Note: the PDK is modified. The flow below ran on IHP SG13G2 with a modified .lib file, in which the cells' delays, pin capacitances and power were randomly rescaled. The results are therefore not those of the original IHP SG13G2. The other PDK files (.lef, .gds, wire RC) are unchanged.

--- config.mk ---
export PLATFORM = ihp-sg13g2
export DESIGN_NAME = cpu_bus_responder_flat
export DESIGN_NICKNAME = d
export VERILOG_FILES = /design/src/rtl/cpu_bus_responder_if.sv /design/src/rtl/cpu_bus_responder.sv /design/src/flat_wrapper.sv
export SDC_FILE = /design/constraint.sdc
export NUM_CORES = 1
export LEC_CHECK = 0
export BUFFER_PORTS_ARGS = -buffer_cell sg13g2_buf_2
export CORE_MARGIN = 25
export CORE_UTILIZATION = 35
export DETAILED_ROUTE_END_ITERATION = 8
export LIB_FILES = /design/modified/sg13g2_stdcell_typ_1p20V_25C.lib
export PLACE_DENSITY = 0.54
export SLEW_MARGIN = 40
export SYNTH_ARGS = -nofsm -noshare
export SYNTH_HDL_FRONTEND = slang
export SYNTH_SLANG_ARGS = --single-unit
--- constraint.sdc ---
create_clock -name clk -period 0.9 [get_ports clk]
set_input_delay 0.09 -clock clk [delete_from_list [all_inputs] [get_ports clk]]
set_output_delay 0.09 -clock clk [all_outputs]
set_load 0.02 [all_outputs]
--- src/rtl/cpu_bus_responder_if.sv ---
// cpu_bus_responder_if: 4-bit CPU memory bus (master = CPU, slave = responder)
interface cpu_bus_responder_if;
    logic [11:0] bus_addr;
    logic        bus_data_rw;
    logic [3:0]  bus_data_out;
    logic [3:0]  bus_data_in;
    modport master (output bus_addr, bus_data_rw, bus_data_out, input bus_data_in);
    modport slave  (input bus_addr, bus_data_rw, bus_data_out, output bus_data_in);
endinterface

--- src/rtl/cpu_bus_responder.sv ---
// cpu_bus_responder: nibble RAM plus GPIO/timer/TX FIFO/RX MMIO window on the CPU bus
module cpu_bus_responder #(
    parameter int RAM_DEPTH      = 64,
    parameter int TX_DEPTH       = 4,
    parameter int TIMER_PRESCALE = 16
) (
    input  logic                clk,
    input  logic                rst_n,
    cpu_bus_responder_if.slave  bus,
    input  logic [3:0]          gpio_in,
    output logic [3:0]          gpio_out,
    output logic [3:0]          tx_data,
    output logic                tx_valid,
    input  logic                tx_ready,
    input  logic [3:0]          rx_data,
    input  logic                rx_valid,
    output logic                rx_ready
);
    localparam int RAW  = $clog2(RAM_DEPTH);
    localparam int TAW  = $clog2(TX_DEPTH);
    localparam int PTRW = TAW + 1;
    localparam int PW   = TIMER_PRESCALE > 1 ? $clog2(TIMER_PRESCALE) : 1;
    localparam logic [11:0] A_GPO = 12'hFF0;
    localparam logic [11:0] A_GPI = 12'hFF1;
    localparam logic [11:0] A_TLO = 12'hFF2;
    localparam logic [11:0] A_THI = 12'hFF3;
    localparam logic [11:0] A_TXD = 12'hFF4;
    localparam logic [11:0] A_STS = 12'hFF5;
    localparam logic [11:0] A_RXD = 12'hFF6;

    logic [3:0]      ram_q [RAM_DEPTH];
    logic [3:0]      tx_mem_q [TX_DEPTH];
    logic [11:0]     prev_addr_q, prev_addr_d, pend_addr_q, pend_addr_d;
    logic            prev_rw_q, prev_rw_d, pend_v_q, pend_v_d;
    logic [3:0]      pend_data_q, pend_data_d;
    logic [3:0]      sync1_q, sync1_d, sync2_q, sync2_d;
    logic [PW-1:0]   presc_q, presc_d;
    logic [7:0]      timer_q, timer_d;
    logic [3:0]      thi_q, thi_d, gpo_q, gpo_d, rx_hold_q, rx_hold_d;
    logic            ovf_q, ovf_d, drop_q, drop_d, rx_full_q, rx_full_d;
    logic [PTRW-1:0] wptr_q, wptr_d, rptr_q, rptr_d;
    logic            is_ram, rd_ev, commit, tick, sts_wr;
    logic            tx_empty, tx_full, tx_pop, tx_push, tx_push_ok, rx_xfer, rx_pop;
    logic [3:0]      rd_data;

    // Event decode and next-state for every control/status register
    always_comb begin
        is_ram      = bus.bus_addr < 12'(RAM_DEPTH);
        rd_ev       = !bus.bus_data_rw && (prev_rw_q || bus.bus_addr != prev_addr_q);
        commit      = !bus.bus_data_rw && pend_v_q;
        sts_wr      = commit && pend_addr_q == A_STS;
        tick        = presc_q == PW'(TIMER_PRESCALE - 1);
        tx_empty    = wptr_q == rptr_q;
        tx_full     = (wptr_q - rptr_q) == PTRW'(TX_DEPTH);
        tx_pop      = !tx_empty && tx_ready;
        tx_push     = commit && pend_addr_q == A_TXD;
        tx_push_ok  = tx_push && (!tx_full || tx_pop);
        rx_xfer     = rx_valid && !rx_full_q;
        rx_pop      = rd_ev && bus.bus_addr == A_RXD;
        prev_addr_d = bus.bus_addr;
        prev_rw_d   = bus.bus_data_rw;
        pend_v_d    = bus.bus_data_rw;
        pend_addr_d = bus.bus_data_rw ? bus.bus_addr : pend_addr_q;
        pend_data_d = bus.bus_data_rw ? bus.bus_data_out : pend_data_q;
        sync1_d     = gpio_in;
        sync2_d     = sync1_q;
        presc_d     = tick ? '0 : presc_q + PW'(1);
        timer_d     = timer_q + 8'(tick);
        thi_d       = (rd_ev && bus.bus_addr == A_TLO) ? timer_q[7:4] : thi_q;
        gpo_d       = (commit && pend_addr_q == A_GPO) ? pend_data_q : gpo_q;
        drop_d      = (tx_push && tx_full && !tx_pop) || (drop_q && !(sts_wr && pend_data_q[0]));
        ovf_d       = (tick && timer_q == 8'hFF) || (ovf_q && !(sts_wr && pend_data_q[3]));
        wptr_d      = wptr_q + PTRW'(tx_push_ok);
        rptr_d      = rptr_q + PTRW'(tx_pop);
        rx_full_d   = rx_xfer || (rx_full_q && !rx_pop);
        rx_hold_d   = rx_xfer ? rx_data : rx_hold_q;
    end

    // Zero-latency read mux; unmapped addresses return 0
    always_comb begin
        case (bus.bus_addr)
            A_GPO:   rd_data = gpo_q;
            A_GPI:   rd_data = sync2_q;
            A_TLO:   rd_data = timer_q[3:0];
            A_THI:   rd_data = thi_q;
            A_STS:   rd_data = {ovf_q, rx_full_q, tx_empty, drop_q};
            A_RXD:   rd_data = rx_hold_q;
            default: rd_data = is_ram ? ram_q[bus.bus_addr[RAW-1:0]] : 4'h0;
        endcase
    end

    assign bus.bus_data_in = rd_data;
    assign gpio_out        = gpo_q;
    assign tx_data         = tx_mem_q[rptr_q[TAW-1:0]];
    assign tx_valid        = !tx_empty;
    assign rx_ready        = !rx_full_q;

    // RAM writes are level-sensitive and the array is never reset
    always_ff @(posedge clk) begin
        if (bus.bus_data_rw && is_ram) ram_q[bus.bus_addr[RAW-1:0]] <= bus.bus_data_out;
    end

    // TX FIFO storage is written only when a push is accepted
    always_ff @(posedge clk) begin
        if (tx_push_ok) tx_mem_q[wptr_q[TAW-1:0]] <= pend_data_q;
    end

    // Control/status register bank; prev_rw resets high so the first read after reset is an event
    always_ff @(posedge clk or negedge rst_n) begin
        if (!rst_n) begin
            prev_addr_q <= '0;
            prev_rw_q   <= 1'b1;
            pend_v_q    <= 1'b0;
            pend_addr_q <= '0;
            pend_data_q <= '0;
            sync1_q     <= '0;
            sync2_q     <= '0;
            presc_q     <= '0;
            timer_q     <= '0;
            thi_q       <= '0;
            gpo_q       <= '0;
            drop_q      <= 1'b0;
            ovf_q       <= 1'b0;
            wptr_q      <= '0;
            rptr_q      <= '0;
            rx_full_q   <= 1'b0;
            rx_hold_q   <= '0;
        end else begin
            prev_addr_q <= prev_addr_d;
            prev_rw_q   <= prev_rw_d;
            pend_v_q    <= pend_v_d;
            pend_addr_q <= pend_addr_d;
            pend_data_q <= pend_data_d;
            sync1_q     <= sync1_d;
            sync2_q     <= sync2_d;
            presc_q     <= presc_d;
            timer_q     <= timer_d;
            thi_q       <= thi_d;
            gpo_q       <= gpo_d;
            drop_q      <= drop_d;
            ovf_q       <= ovf_d;
            wptr_q      <= wptr_d;
            rptr_q      <= rptr_d;
            rx_full_q   <= rx_full_d;
            rx_hold_q   <= rx_hold_d;
        end
    end
endmodule

--- src/flat_wrapper.sv ---
// flat-port wrapper written by rule: the top's interface ports become plain ports
module cpu_bus_responder_flat 
#(
    parameter int RAM_DEPTH      = 64,
    parameter int TX_DEPTH       = 4,
    parameter int TIMER_PRESCALE = 16
)
  (clk, rst_n, gpio_in, gpio_out, tx_data, tx_valid, tx_ready, rx_data, rx_valid, rx_ready, bus_bus_addr, bus_bus_data_rw, bus_bus_data_out, bus_bus_data_in);
  cpu_bus_responder_if bus_i ();
  input  logic clk;
  input  logic rst_n;
  input  logic [3:0] gpio_in;
  output logic [3:0] gpio_out;
  output logic [3:0] tx_data;
  output logic tx_valid;
  input  logic tx_ready;
  input  logic [3:0] rx_data;
  input  logic rx_valid;
  output logic rx_ready;
  input wire logic [$bits(bus_i.bus_addr)-1:0] bus_bus_addr;
  input wire logic [$bits(bus_i.bus_data_rw)-1:0] bus_bus_data_rw;
  input wire logic [$bits(bus_i.bus_data_out)-1:0] bus_bus_data_out;
  output wire logic [$bits(bus_i.bus_data_in)-1:0] bus_bus_data_in;
  assign bus_i.bus_addr = bus_bus_addr;
  assign bus_i.bus_data_rw = bus_bus_data_rw;
  assign bus_i.bus_data_out = bus_bus_data_out;
  assign bus_bus_data_in = bus_i.bus_data_in;
  cpu_bus_responder #(.RAM_DEPTH(RAM_DEPTH), .TX_DEPTH(TX_DEPTH), .TIMER_PRESCALE(TIMER_PRESCALE)) u_core (.clk(clk), .rst_n(rst_n), .bus(bus_i), .gpio_in(gpio_in), .gpio_out(gpio_out), .tx_data(tx_data), .tx_valid(tx_valid), .tx_ready(tx_ready), .rx_data(rx_data), .rx_valid(rx_valid), .rx_ready(rx_ready));
endmodule
--- ihp-sg13g2_excerpts/config.mk ---
# From ihp-sg13g2/config.mk (excerpt)
# The design's config.mk overrides what is set with ?=.
export DONT_USE_CELLS += \
sg13g2_lgcp_1 \
sg13g2_sighold \
sg13g2_slgcp_1 \
sg13g2_dfrbp_2
export MIN_ROUTING_LAYER    ?= Metal2
export MAX_ROUTING_LAYER    ?= Metal5
--- ihp-sg13g2_excerpts/tech.lef ---
# From ihp-sg13g2/lef/sg13g2_tech.lef (excerpt)
LAYER Metal2
  TYPE ROUTING ;
  DIRECTION VERTICAL ;
  PITCH 0.48 ;
  WIDTH 0.20 ;
END Metal2
LAYER Metal3
  TYPE ROUTING ;
  DIRECTION HORIZONTAL ;
  PITCH 0.42 ;
  WIDTH 0.20 ;
END Metal3
LAYER Metal4
  TYPE ROUTING ;
  DIRECTION VERTICAL ;
  PITCH 0.48 ;
  WIDTH 0.20 ;
END Metal4
LAYER Metal5
  TYPE ROUTING ;
  DIRECTION HORIZONTAL ;
  PITCH 0.42 ;
  WIDTH 0.20 ;
END Metal5
# From ihp-sg13g2/lef/sg13g2_stdcell.lef (excerpt)
SITE CoreSite
  CLASS CORE ;
  SIZE 0.48 BY 3.78 ;
END CoreSite
--- ihp-sg13g2_excerpts/setRC.tcl ---
# From ihp-sg13g2/setRC.tcl (excerpt)
# kohm/um and pF/um, for estimates until the routed wires are extracted.
set_layer_rc -layer Metal2 -resistance 2.53519E-03 -capacitance 1.69121E-04
set_layer_rc -layer Metal3 -resistance 1.54329E-03 -capacitance 1.82832E-04
set_layer_rc -layer Metal4 -resistance 6.31424E-04 -capacitance 1.66454E-04
set_layer_rc -layer Metal5 -resistance 6.84051E-04 -capacitance 8.57431E-05
set_wire_rc -signal -resistance 2.07259E-03 -capacitance 1.73072E-04
set_wire_rc -clock -resistance 2.48603E-03 -capacitance 1.44812E-04
--- ihp-sg13g2_excerpts/modified/cells.lib ---
/* modified .lib (not the original values) */
/* An excerpt, not the whole library; the values are the modified ones that the flow read. Cells:
   for some kinds of gate, the type with the most instances after synthesis of run 1. Some cells of
   the worst setup path after synthesis of run 1 are included. Some of that path's arcs have their
   delay table, with only the index points near the path's slews and loads. Of an arc's conditions,
   only those that set its delay on the path are kept. Further tables are examples, with their first
   few index points only. Other cells, attributes and tables are omitted. */
/* /design/modified/sg13g2_stdcell_typ_1p20V_25C.lib (modified) */
library (sg13g2_stdcell_typ_1p20V_25C) {
  delay_model : table_lookup;
  capacitive_load_unit (1,pf);
  leakage_power_unit : "1pW";
  time_unit : "1ns";
  voltage_unit : "1V";
  input_threshold_pct_fall : 50;
  input_threshold_pct_rise : 50;
  nom_voltage : 1.2;
  output_threshold_pct_fall : 50;
  output_threshold_pct_rise : 50;
  slew_lower_threshold_pct_fall : 20;
  slew_lower_threshold_pct_rise : 20;
  slew_upper_threshold_pct_fall : 80;
  slew_upper_threshold_pct_rise : 80;
  power_lut_template (POWER_7x7ds1) {
    variable_1 : input_transition_time;
    variable_2 : total_output_net_capacitance;
  }
  lu_table_template (TIMING_DELAY_7x7ds1) {
    variable_1 : input_net_transition;
    variable_2 : total_output_net_capacitance;
  }
  power_lut_template (passive_POWER_7x1ds1) {
    variable_1 : input_transition_time;
  }
  cell (sg13g2_a21oi_1) {
    area : 9.072;
    cell_leakage_power : 90.4368;
    pin (Y) {
      direction : "output";
      function : "!((A1*A2)+B1)";
      timing () {
        related_pin : "A2";
        timing_sense : negative_unate;
        timing_type : combinational;
        cell_fall (TIMING_DELAY_7x7ds1) {
          index_1 ("0.0186, 0.0966, 0.174");
          index_2 ("0.001, 0.0234");
          values ( \
            "0.0485363, 0.15345", \
            "0.080503, 0.194897", \
            "0.101516, 0.230795" \
          );
        }
      }
    }
    pin (A1) {
      direction : "input";
      capacitance : 0.00262211;
    }
    pin (A2) {
      direction : "input";
      capacitance : 0.00265306;
    }
    pin (B1) {
      direction : "input";
      capacitance : 0.00250411;
    }
  }
  cell (sg13g2_and2_1) {
    area : 9.072;
    cell_leakage_power : 147.243;
    pin (X) {
      direction : "output";
      function : "(A*B)";
      timing () {
        related_pin : "A";
        timing_sense : positive_unate;
        timing_type : combinational;
        cell_rise (TIMING_DELAY_7x7ds1) {
          index_1 ("0.0186, 0.0966");
          index_2 ("0.001, 0.0234");
          values ( \
            "0.0457453, 0.0932066", \
            "0.0679562, 0.116089" \
          );
        }
      }
    }
    pin (A) {
      direction : "input";
      capacitance : 0.00274596;
    }
    pin (B) {
      direction : "input";
      capacitance : 0.00273901;
    }
  }
  cell (sg13g2_buf_1) {
    area : 7.2576;
    cell_leakage_power : 68.3965;
    pin (X) {
      direction : "output";
      function : "A";
    }
    pin (A) {
      direction : "input";
      capacitance : 0.00176544;
    }
  }
  cell (sg13g2_buf_8) {
    area : 23.5872;
    pin (X) {
      direction : "output";
      function : "A";
      timing () {
        related_pin : "A";
        timing_sense : positive_unate;
        timing_type : combinational;
        cell_rise (TIMING_DELAY_7x7ds1) {
          index_1 ("0.0186, 0.0966");
          index_2 ("0.001, 0.1872, 0.312");
          values ( \
            "0.0608987, 0.140295, 0.18811", \
            "0.10211, 0.182788, 0.23044" \
          );
        }
      }
    }
    pin (A) {
      direction : "input";
      capacitance : 0.00668131;
    }
  }
  cell (sg13g2_dfrbpq_1) {
    area : 48.9888;
    cell_leakage_power : 311.415;
    pin (Q) {
      direction : "output";
      function : "IQ";
      timing () {
        related_pin : "CLK";
        timing_sense : non_unate;
        timing_type : rising_edge;
        cell_rise (TIMING_DELAY_7x7ds1) {
          index_1 ("0.0186, 0.0966");
          index_2 ("0.001, 0.0234, 0.039");
          values ( \
            "0.142244, 0.201616, 0.241034", \
            "0.176434, 0.236329, 0.275852" \
          );
        }
      }
    }
    pin (CLK) {
      direction : "input";
      capacitance : 0.0026035;
      internal_power () {
        rise_power (passive_POWER_7x1ds1) {
          index_1 ("0.0186, 0.0966");
          values ( \
            "0.010384, 0.0100209" \
          );
        }
      }
    }
    pin (D) {
      direction : "input";
      capacitance : 0.00133444;
    }
    pin (RESET_B) {
      direction : "input";
      capacitance : 0.00478146;
    }
    ff (IQ,IQN) {
      clear : "RESET_B'";
      clocked_on : "CLK";
      next_state : "D";
    }
  }
  cell (sg13g2_inv_1) {
    area : 5.4432;
    cell_leakage_power : 40.9521;
    pin (Y) {
      direction : "output";
      function : "!(A)";
      timing () {
        related_pin : "A";
        timing_sense : negative_unate;
        timing_type : combinational;
        cell_rise (TIMING_DELAY_7x7ds1) {
          index_1 ("0.0186, 0.0966, 0.174");
          index_2 ("0.001, 0.0234, 0.039");
          values ( \
            "0.0195365, 0.0806521, 0.12173", \
            "0.0378417, 0.12101, 0.163725", \
            "0.0469863, 0.152978, 0.200675" \
          );
        }
      }
    }
    pin (A) {
      direction : "input";
      capacitance : 0.00298215;
    }
  }
  cell (sg13g2_mux2_1) {
    area : 18.144;
    cell_leakage_power : 125.633;
    pin (X) {
      direction : "output";
      function : "(!S*A0)+(S*A1)";
      internal_power () {
        related_pin : "S";
        rise_power (POWER_7x7ds1) {
          index_1 ("0.0186, 0.0966, 0.174");
          index_2 ("0.001, 0.0234");
          values ( \
            "0.00599067, 0.00624186", \
            "0.00593038, 0.00616884", \
            "0.00590979, 0.00610152" \
          );
        }
      }
    }
    pin (A0) {
      direction : "input";
      capacitance : 0.00316983;
    }
    pin (A1) {
      direction : "input";
      capacitance : 0.00328846;
    }
    pin (S) {
      direction : "input";
      capacitance : 0.00575735;
    }
  }
  cell (sg13g2_mux4_1) {
    area : 38.1024;
    pin (X) {
      direction : "output";
      function : "(A0*(!S0*!S1))+(A1*(S0*!S1))+(A2*(!S0*S1))+(A3*(S0*S1))";
      timing () {
        related_pin : "S0";
        timing_sense : negative_unate;
        timing_type : combinational;
        when : "(A2 * !A3 * S1)";
        cell_fall (TIMING_DELAY_7x7ds1) {
          index_1 ("0.0186, 0.0966");
          index_2 ("0.001, 0.0234");
          values ( \
            "0.126643, 0.179256", \
            "0.152378, 0.2049" \
          );
        }
      }
    }
    pin (A0) {
      direction : "input";
      capacitance : 0.00317194;
    }
    pin (A1) {
      direction : "input";
      capacitance : 0.0031461;
    }
    pin (A2) {
      direction : "input";
      capacitance : 0.0031704;
    }
    pin (A3) {
      direction : "input";
      capacitance : 0.0032408;
    }
    pin (S0) {
      direction : "input";
      capacitance : 0.00940361;
    }
    pin (S1) {
      direction : "input";
      capacitance : 0.00572058;
    }
  }
  cell (sg13g2_nand2_1) {
    area : 7.2576;
    cell_leakage_power : 70.6837;
    pin (Y) {
      direction : "output";
      function : "!(A*B)";
    }
    pin (A) {
      direction : "input";
      capacitance : 0.00251076;
    }
    pin (B) {
      direction : "input";
      capacitance : 0.00259096;
    }
  }
  cell (sg13g2_nand4_1) {
    area : 10.8864;
    pin (Y) {
      direction : "output";
      function : "!(A*B*C*D)";
      timing () {
        related_pin : "A";
        timing_sense : negative_unate;
        timing_type : combinational;
        cell_fall (TIMING_DELAY_7x7ds1) {
          index_1 ("0.0186, 0.0966, 0.174");
          index_2 ("0.001, 0.0234");
          values ( \
            "0.0439995, 0.181882", \
            "0.0641285, 0.207516", \
            "0.0783113, 0.233114" \
          );
        }
      }
    }
    pin (A) {
      direction : "input";
      capacitance : 0.0024978;
    }
    pin (B) {
      direction : "input";
      capacitance : 0.002619;
    }
    pin (C) {
      direction : "input";
      capacitance : 0.00263529;
    }
    pin (D) {
      direction : "input";
      capacitance : 0.00260943;
    }
  }
  cell (sg13g2_nor2_2) {
    area : 10.8864;
    cell_leakage_power : 84.5891;
    pin (Y) {
      direction : "output";
      function : "!(A+B)";
      timing () {
        related_pin : "A";
        timing_sense : negative_unate;
        timing_type : combinational;
        cell_rise (TIMING_DELAY_7x7ds1) {
          index_1 ("0.0186, 0.0966, 0.174");
          index_2 ("0.001, 0.0234");
          values ( \
            "0.0267883, 0.072218", \
            "0.0426551, 0.0930906", \
            "0.0507215, 0.109296" \
          );
        }
      }
      internal_power () {
        related_pin : "B";
        rise_power (POWER_7x7ds1) {
          index_1 ("0.0186, 0.0966, 0.174");
          index_2 ("0.001, 0.0234, 0.039");
          values ( \
            "0.00262848, 0.00312842, 0.00318974", \
            "0.00259861, 0.00277664, 0.00284635", \
            "0.00280083, 0.00273528, 0.00280271" \
          );
        }
      }
    }
    pin (A) {
      direction : "input";
      capacitance : 0.00504889;
    }
    pin (B) {
      direction : "input";
      capacitance : 0.00487576;
    }
  }
  cell (sg13g2_o21ai_1) {
    area : 9.072;
    cell_leakage_power : 73.4512;
    pin (Y) {
      direction : "output";
      function : "!((A1+A2)*B1)";
      timing () {
        related_pin : "B1";
        timing_sense : negative_unate;
        timing_type : combinational;
        when : "(!A1 * A2)";
        cell_rise (TIMING_DELAY_7x7ds1) {
          index_1 ("0.0186, 0.0966, 0.174");
          index_2 ("0.001, 0.0234, 0.039");
          values ( \
            "0.0220175, 0.0872449, 0.131167", \
            "0.0419933, 0.123695, 0.168572", \
            "0.0525103, 0.154098, 0.202651" \
          );
        }
      }
    }
    pin (A1) {
      direction : "input";
      capacitance : 0.00340527;
    }
    pin (A2) {
      direction : "input";
      capacitance : 0.00337401;
    }
    pin (B1) {
      direction : "input";
      capacitance : 0.00324173;
    }
  }
  cell (sg13g2_or3_1) {
    area : 12.7008;
    pin (X) {
      direction : "output";
      function : "(A+B+C)";
      timing () {
        related_pin : "C";
        timing_sense : positive_unate;
        timing_type : combinational;
        cell_fall (TIMING_DELAY_7x7ds1) {
          index_1 ("0.0186, 0.0966");
          index_2 ("0.001, 0.0234");
          values ( \
            "0.0777216, 0.129278", \
            "0.0975004, 0.149506" \
          );
        }
      }
    }
    pin (A) {
      direction : "input";
      capacitance : 0.00249046;
    }
    pin (B) {
      direction : "input";
      capacitance : 0.00242652;
    }
    pin (C) {
      direction : "input";
      capacitance : 0.00230696;
    }
  }
  cell (sg13g2_or4_1) {
    area : 14.5152;
    cell_leakage_power : 68.26;
    pin (X) {
      direction : "output";
      function : "(A+B+C+D)";
    }
    pin (A) {
      direction : "input";
      capacitance : 0.00248434;
    }
    pin (B) {
      direction : "input";
      capacitance : 0.00239726;
    }
    pin (C) {
      direction : "input";
      capacitance : 0.00236581;
    }
    pin (D) {
      direction : "input";
      capacitance : 0.002287;
    }
  }
  cell (sg13g2_tiehi) {
    area : 7.2576;
    cell_leakage_power : 41.8076;
    pin (L_HI) {
      direction : "output";
      function : "1";
    }
  }
  cell (sg13g2_xnor2_1) {
    area : 14.5152;
    cell_leakage_power : 210.348;
    pin (Y) {
      direction : "output";
      function : "!(A^B)";
      timing () {
        related_pin : "A";
        timing_sense : non_unate;
        timing_type : combinational;
        cell_rise (TIMING_DELAY_7x7ds1) {
          index_1 ("0.0186, 0.0966");
          index_2 ("0.001, 0.0234, 0.039");
          values ( \
            "0.055484, 0.190143, 0.281874", \
            "0.0835766, 0.222955, 0.315057" \
          );
        }
      }
    }
    pin (A) {
      direction : "input";
      capacitance : 0.00455365;
    }
    pin (B) {
      direction : "input";
      capacitance : 0.00412153;
    }
  }
}
Results with the modified .lib:
# Cells and area after synthesis of run 1, for the excerpt's cell types
# synth_cells_by_type
lib_cell,n,area_um2
dfrbpq_1,343,16803.2
mux2_1,315,5715.4
mux4_1,65,2476.7
nor2_2,57,620.5
buf_1,39,283.0
o21ai_1,32,290.3
nand2_1,31,225.0
xnor2_1,25,362.9
buf_8,19,448.2
a21oi_1,17,154.2
inv_1,16,87.1
nand4_1,12,130.6
and2_1,4,36.3
or4_1,3,43.5
or3_1,1,12.7
tiehi,1,7.3
other types (22),171,1757.8
all cells,1151,29454.6

# Worst setup path after synthesis of run 1, arc by arc
# OpenSTA, ideal clock, no wires.
# synth_launch
path_kind,in2out
input_arrival_ns,0.0900
# synth_path_arcs
lib_cell,pins,edges,input_slew_ns,fanout,load_cap_pF,arc_delay_ns,out_arrival_ns
buf_8,A -> X,rise -> rise,0.0000,4,0.0230,0.0604,0.1504
buf_8,A -> X,rise -> rise,0.0263,10,0.0662,0.0928,0.2432
buf_8,A -> X,rise -> rise,0.0503,10,0.1067,0.1230,0.3662
mux4_1,S0 -> X,rise -> fall,0.0723,1,0.0022,0.1472,0.5134
or3_1,C -> X,fall -> fall,0.0235,1,0.0032,0.0839,0.5974
o21ai_1,B1 -> Y,fall -> rise,0.0240,1,0.0027,0.0284,0.6258
a21oi_1,A2 -> Y,rise -> fall,0.0565,1,0.0032,0.0746,0.7004
o21ai_1,B1 -> Y,fall -> rise,0.0641,1,0.0025,0.0388,0.7391
nand4_1,A -> Y,rise -> fall,0.0570,1,0.0200,0.1732,0.9123
# synth_path_end
t_arrival_ns,0.9123
required_time_ns,0.8100
slack_ns,-0.1023

Results with the modified .lib:
==> flow_metrics.tcl, run 1 <==
set metrics [dict create \
    num_vias 10650 \
    syn_area_um2 29450 \
    reg2reg_slack_ps -100 \
    fmax_mhz 702.4 \
    place_ws_ps -755.5 \
    worst-path-max-fanout 2 \
    drt_iter0_drc 401 \
    nFillCells 4726 \
    cts.sinks 343 \
    finalNonFillerCells 1914 \
    setup_viol 120 \
    grt_pass1_vias 11910 \
    cts_buffers 52 \
    drc 0 \
    end_kind "primary output" \
    final_nets 1939 \
    outcome "finished with violations" \
    highest_layer "Metal4" \
    maxCapViolations 0 \
    required_ps 810 \
    areaGrowthSynthToFinish_pct 29.41 \
    netlist.area_leader.share_pct 57.05 \
    drv_fanout 0 \
    crit_top_cell "o21ai_1" \
    crit_type "flip-flop to primary output" \
    taps 0 \
    postSynthCellCount 1151 \
    hold_violations 0 \
    yosysMostFrequentCell "dfrbpq_1" \
    yosys_warnings 1 \
    drt-total-wl_mm 59.34 \
    hpwl_mm 45.09 \
    wl_metal3_mm 27.79 \
    hold_path_class "primary input to flip-flop" \
    vdd_drop_max_mv 35.85 \
    crit_buf_inv 1 \
    crit_path_max_incr_delay_ps 220 \
    r2r_cells 6 \
    grt_antenna_before_repair 0 \
    ios 43 \
    globalplace.congestion 0.4986 \
    synth_top_area_cell "dfrbpq_1" \
    crit_end "bus_bus_data_in[0]" \
    violations "setup timing" \
    path_cells "mux4_1, mux2_1, o21ai_1, a21oi_2, o21ai_1, nand4_1, buf_2" \
    cp.depth 7 \
    io_buffer_count 42 \
    tightest_slew_ps 281.5 \
    worstReg2RegStart "u_core.pend_addr_q[3]" \
    antenna_left 0 \
    maxSlewHeadroom_pct 88.77 \
    cts_buffer_depth 3 \
    rows 76 \
    grt_pass1_wl_mm 88.81 \
    r2r_end "u_core.wptr_q[2]" \
    die_w_um 340.1 \
    critical-path-top-delay-family "compound AO/OA/AOI/OAI gates" \
    critPathLaunch "u_core.ram_q[46][0]" \
    ys.flop_type "dfrbpq_1" \
    setup_slack_ps -523.6 \
    rsz0062_at_grt "yes" \
    layout-drive-gt1-share_pct 17.08 \
    dr_wl_metal4_um 310 \
    post-place-cells 1823 \
    wl_metal2_mm 31.24 \
    synth_cell_types 38 \
    core_area_um2 83150 \
    wl_per_cell_um 31.00 \
    slew_violations 0 \
    min_period_over_period_pct 158.2 \
    cp_slowest_cell "nand4_1" \
    diodes 0 \
    arrival_ps 1330 \
    grt_remaining_overflow 0 \
    vias_per_cell 5.566 \
    worst_skew_pair.late_latency_ps 290 \
    seq_area_um2 16820 \
    htreeDepth 3 \
    grt_max_degree 9 \
    period_needed_ps 1424 \
    power.density_nw_per_um2 911.8 \
    multi_input_area_um2 11480 \
    first_pass_iters 4 \
    track_usage_pct 6.670 \
    yosys-top-cells-area "dfrbpq_1 (57%), mux2_1 (19%), mux4_1 (8.4%), nor2_2 (2.1%), buf_8 (1.5%)" \
    die_h_um 340.1 \
    cts-root-buf "buf_16" \
    synth_seq_area_share_pct 57.05 \
    startpoint_type "flip-flop" \
    power.leakage_uw 2.156 \
    ys_seq_elements 343 \
    synth_common_cells "dfrbpq_1 (343), mux2_1 (315), mux4_1 (65)" \
    syn_avg_cell_area_um2 25.59 \
    p_total_uw 34760 \
    die-area_um2 115700 \
    finClkSkew_ps 3.638 \
    cts_tree "built" \
    cts.clk_slew.worst_paths_ps 30 \
    initial_core_util_pct 35.42 \
]
power by group:
group | switching (uW) | total, uW | internal [uW]
clock network | 4190 | 12800 | 8590
registers | 130 | 19800 | 19700
logic | 1070 | 2150 | 1080
total | 5390 | 34800 | 29400
metrics by stage:
step / utilization, % / cell area, um2 / hold WS [ps] / TNS (ps)
6_report: 45.84 / 38120 / 68.64 / -7403
5_1_grt: 45.84 / 38120 / 29.45 / -11050
4_1_cts: 45.23 / 37610 / 20.35 / -4434
3_5_place_dp: 41.08 / 34160 / 168.0 / -121350
3_3_place_gp: 41.08 / 34160 / 168.4 / -119820
2_1_floorplan: - / 31560 / 119.3 / -404.9
worst min-delay path by stage:
stage | from | endpoint | slack, ps | depth (start not counted)
global placement | u_core.sync1_q[1] | u_core.sync2_q[1] | 170 | 0
CTS | rx_valid | u_core.rx_hold_q[0] | 20 | 3
detailed placement | u_core.sync1_q[3] | u_core.sync2_q[3] | 170 | 0
global route | rx_valid | u_core.rx_hold_q[1] | 30 | 3
finish | bus_bus_addr[7] | u_core.pend_addr_q[7] | 70 | 3
floorplan | bus_bus_data_rw | u_core.pend_v_q | 120 | 0
cell type report:
type	instances	area share (%)
flip-flops and latches	343	44.13
multi-input cells	688	30.13
repair buffers	535	13.46
clock buffers	58	6.821
tie cells	272	5.179
inverters	18	0.2808
state kept, by name, summed over array words and instances (netlist names):
signal              cells
u_core.ram_q          256
u_core.pend_v_q         1
u_core.sync1_q          4
u_core.pend_addr_q     12
u_core.presc_q          4
u_core.ovf_q            1
u_core.tx_mem_q        16
u_core.prev_rw_q        1
u_core.thi_q            4
u_core.drop_q           1
u_core.rx_hold_q        4
u_core.rx_full_q        1
u_core.wptr_q           3
u_core.gpio_out         4
u_core.timer_q          8
u_core.prev_addr_q     12
u_core.rptr_q           3
u_core.pend_data_q      4
u_core.sync2_q          4
metal layers:
layer / track usage (%) / up-vias
Metal5: 0 / -
Metal4: 0 / 0
Metal3: 11.38 / 80
Metal2: 15.69 / 4843
Metal1: - / 5731
tightest hold or removal path, cell delays in order:
cell,delay [ps]
buf_8,60
buf_1,100
mux2_1,80
kinds of logic after synthesis:
family,after synthesis,share of synthesized area [%]
flops,343,57.05
simple gates,209,6.924
mux,380,27.81
other cells,1,0.02464
buf+inv,119,4.355
xor+xnor,32,1.577
compound gates,67,2.260
cell usage in the layout, fill, tap and decap left out, types with 10 or more instances in the layout:
cell type and count:
buf_1 360, dfrbpq_1 332, mux2_1 315, tiehi 272, buf_2 97, mux4_1 65, buf_16 63, nor2_2 59
o21ai_1 32, buf_8 32, nand2_1 26, xnor2_1 25, buf_4 24, nor2_1 23, nand3_1 18, nand2b_1 17
dlygate4sd3_1 17, inv_1 15, nand4_1 12, a21oi_1 11, dfrbpq_2 11, nand2_2 10
timing repair:
item,CTS,global route
endpoints found under the hold margin,17,0
hold buffers,17,0
resized for setup,85,65
setup buffers,9,15
setup endpoints to repair,287,250
pin swaps,21,32
(Power assumes the default switching activity.)
==> inputs of run 2 (changes only) <==
- PLACE_DENSITY: 0.54 -> 0.52
- REMOVE_ABC_BUFFERS: default -> 1
- clock period: 0.9 -> 1.7 ns (I/O delays scaled with it)
Results with the modified .lib:
==> flow_metrics.tcl, run 2 (synthesis gave the netlist of run 1 again) <==
set metrics [dict create \
    outcome "completed" \
    min_period_over_period_pct 93.95 \
    vdd_drop_max_mv 4.752 \
    drv_fanout 0 \
    required_ps 1530 \
    worst_skew_pair.late_latency_ps 290 \
    layout-drive-gt1-share_pct 14.78 \
    period_needed_ps 1597 \
    initial_core_util_pct 35.42 \
    maxSlewHeadroom_pct 84.59 \
    track_usage_pct 6.546 \
    grt_pass1_wl_mm 85.53 \
    io_buffer_count 42 \
    grt_antenna_before_repair 0 \
    grt_max_degree 9 \
    place_area_um2 31980 \
    antenna_left 0 \
    die_h_um 340.1 \
    cts.clk_slew.worst_paths_ps 30 \
    drc 0 \
    power.leakage_uw 2.285 \
    wl_per_cell_um 35.89 \
    vias_per_cell 6.035 \
    slew_violations 0 \
    first_pass_iters 4 \
    power_frac_seq_pct 58.0 \
    drt_iter0_drc 415 \
    num_vias 9674 \
    whs_path_depth 1 \
    switching_share_pct 15.42 \
    grt_pass1_vias 11000 \
    core_area_um2 83150 \
    p_total_uw 18140 \
    postLayoutCellArea_um2 34930 \
    cts_buffers 52 \
    ios 43 \
    die_w_um 340.1 \
    p_int_uw 15340 \
    r2r_cells 6 \
    htreeDepth 3 \
    worst-path-max-fanout 7 \
    cts_buffer_depth 3 \
    cts_setup_buffers 0 \
    final_cell_mix "dfrbpq_1 (342), mux2_1 (315), tiehi (272)" \
    tightest_slew_ps 386.4 \
    setup_viol 0 \
    globalplace.congestion 0.4793 \
    p_comb_share_pct 4.7 \
    drt-total-wl_mm 57.53 \
    hold_path_class "primary input to flip-flop" \
    end_kind "primary output" \
    finClkSkew_ps 8.888 \
    die-area_um2 115700 \
    taps 0 \
    rows 76 \
    p_clk_share_pct 37.3 \
    layout_commonest_cell "dfrbpq_1" \
    cts-root-buf "buf_16" \
    areaGrowthSynthToFinish_pct 18.58 \
    maxCapViolations 0 \
    startpoint_type "primary input" \
    hpwl_mm 44.24 \
    grt_remaining_overflow 0 \
    arrival_ps 1430 \
    p_sw_uw 2798 \
    cts.sinks 343 \
    largest_reg_flops 256 \
    diodes 0 \
    cts_tree "built" \
    hold_violations 0 \
    crit_type "primary input to primary output" \
    fmax_mhz 626.1 \
    final_nets 1628 \
    power.density_nw_per_um2 519.4 \
    rsz0062_at_grt "no" \
]
run 2: cell types whose count changed in the layout (fill, tap and decap cells not counted), sizes merged:
| cell | previous run | this run |
|---|---|---|
| buf | 576 | 273 |
| dlygate4sd3 | 17 | 9 |
run 2: path summary, 6_finish.rpt:
| path | startpoint | endpoint | slack (ps) |
|---|---|---|---|
| min in group asynchronous | rst_n | u_core.rptr_q[1] | 140 |
| worst max-delay path | bus_bus_addr[2] | bus_bus_data_in[2] | 100 |
| worst min-delay path | bus_bus_addr[4] | u_core.prev_addr_q[4] | 50 |
| worst max register to register | u_core.pend_addr_q[6] | u_core.tx_mem_q[1][2] | 580 |
| worst min register to register | u_core.sync1_q[0] | u_core.sync2_q[0] | 170 |
| max in group asynchronous | rst_n | u_core.prev_addr_q[6] | 1030 |
run 2: power by group through the flow:
stage	logic, uW	clock network (uW)	registers, uW
finish	862	6770	10500
global route	954	7160	10500
CTS	857	6870	10500
detailed placement	838	0	10600
global placement	835	0	10600
floorplan	394	0	10600
run 2: final cells by class:
| cell class | instances | area [um2] |
|---|---|---|
| sequential | 343 | 16810 |
| multi-input combinational | 688 | 11370 |
| tie | 272 | 1974 |
| timing repair buffer | 224 | 2079 |
| inverter | 18 | 101.6 |
| clock buffer | 58 | 2600 |
| fill | 4791 | 48220 |
run 2: timing repair:
action                     CTS  global route
pin swaps                    0             6
gates resized for setup     11            24
hold endpoints to repair     9             0
hold buffers                 9             0
setup endpoints to repair    4             4
run 2: per-layer routing:
metal | vias to the layer above | share of wire [%] | routed length (um) | track usage (%)
Metal2 | 4469 | 51 | 29190 | 15.07
Metal3 | 109 | 47 | 27070 | 11.29
Metal5 | - | 0 | 0 | 0
Metal1 | 5096 | - | - | -
Metal4 | 0 | 2.2 | 1268 | 0.1783
run 2: through the flow:
step / std cells / util, % / setup slack, ps / hold slack, ps / setup TNS [ps]
global placement: 1536 / 38.46 / -131.1 / 168.4 / -272.2
global route: 1603 / 42.00 / 0.6548 / 12.40 / 0
CTS: 1603 / 41.83 / 31.42 / 15.82 / 0
floorplan: 1321 / - / 526.5 / 166.4 / 0
detailed placement: 1536 / 38.46 / -128.5 / 169.7 / -331.4
finish: 1603 / 42.00 / 102.8 / 52.77 / 0
run 2: critical path, cell delays in order:
cell and delay [ps]:
buf_2 150, buf_4 200, buf_2 150, nand2b_1 60, o21ai_1 40, a21oi_1 130, a21oi_1 120, nand3_1 110
a21o_1 170, buf_2 120
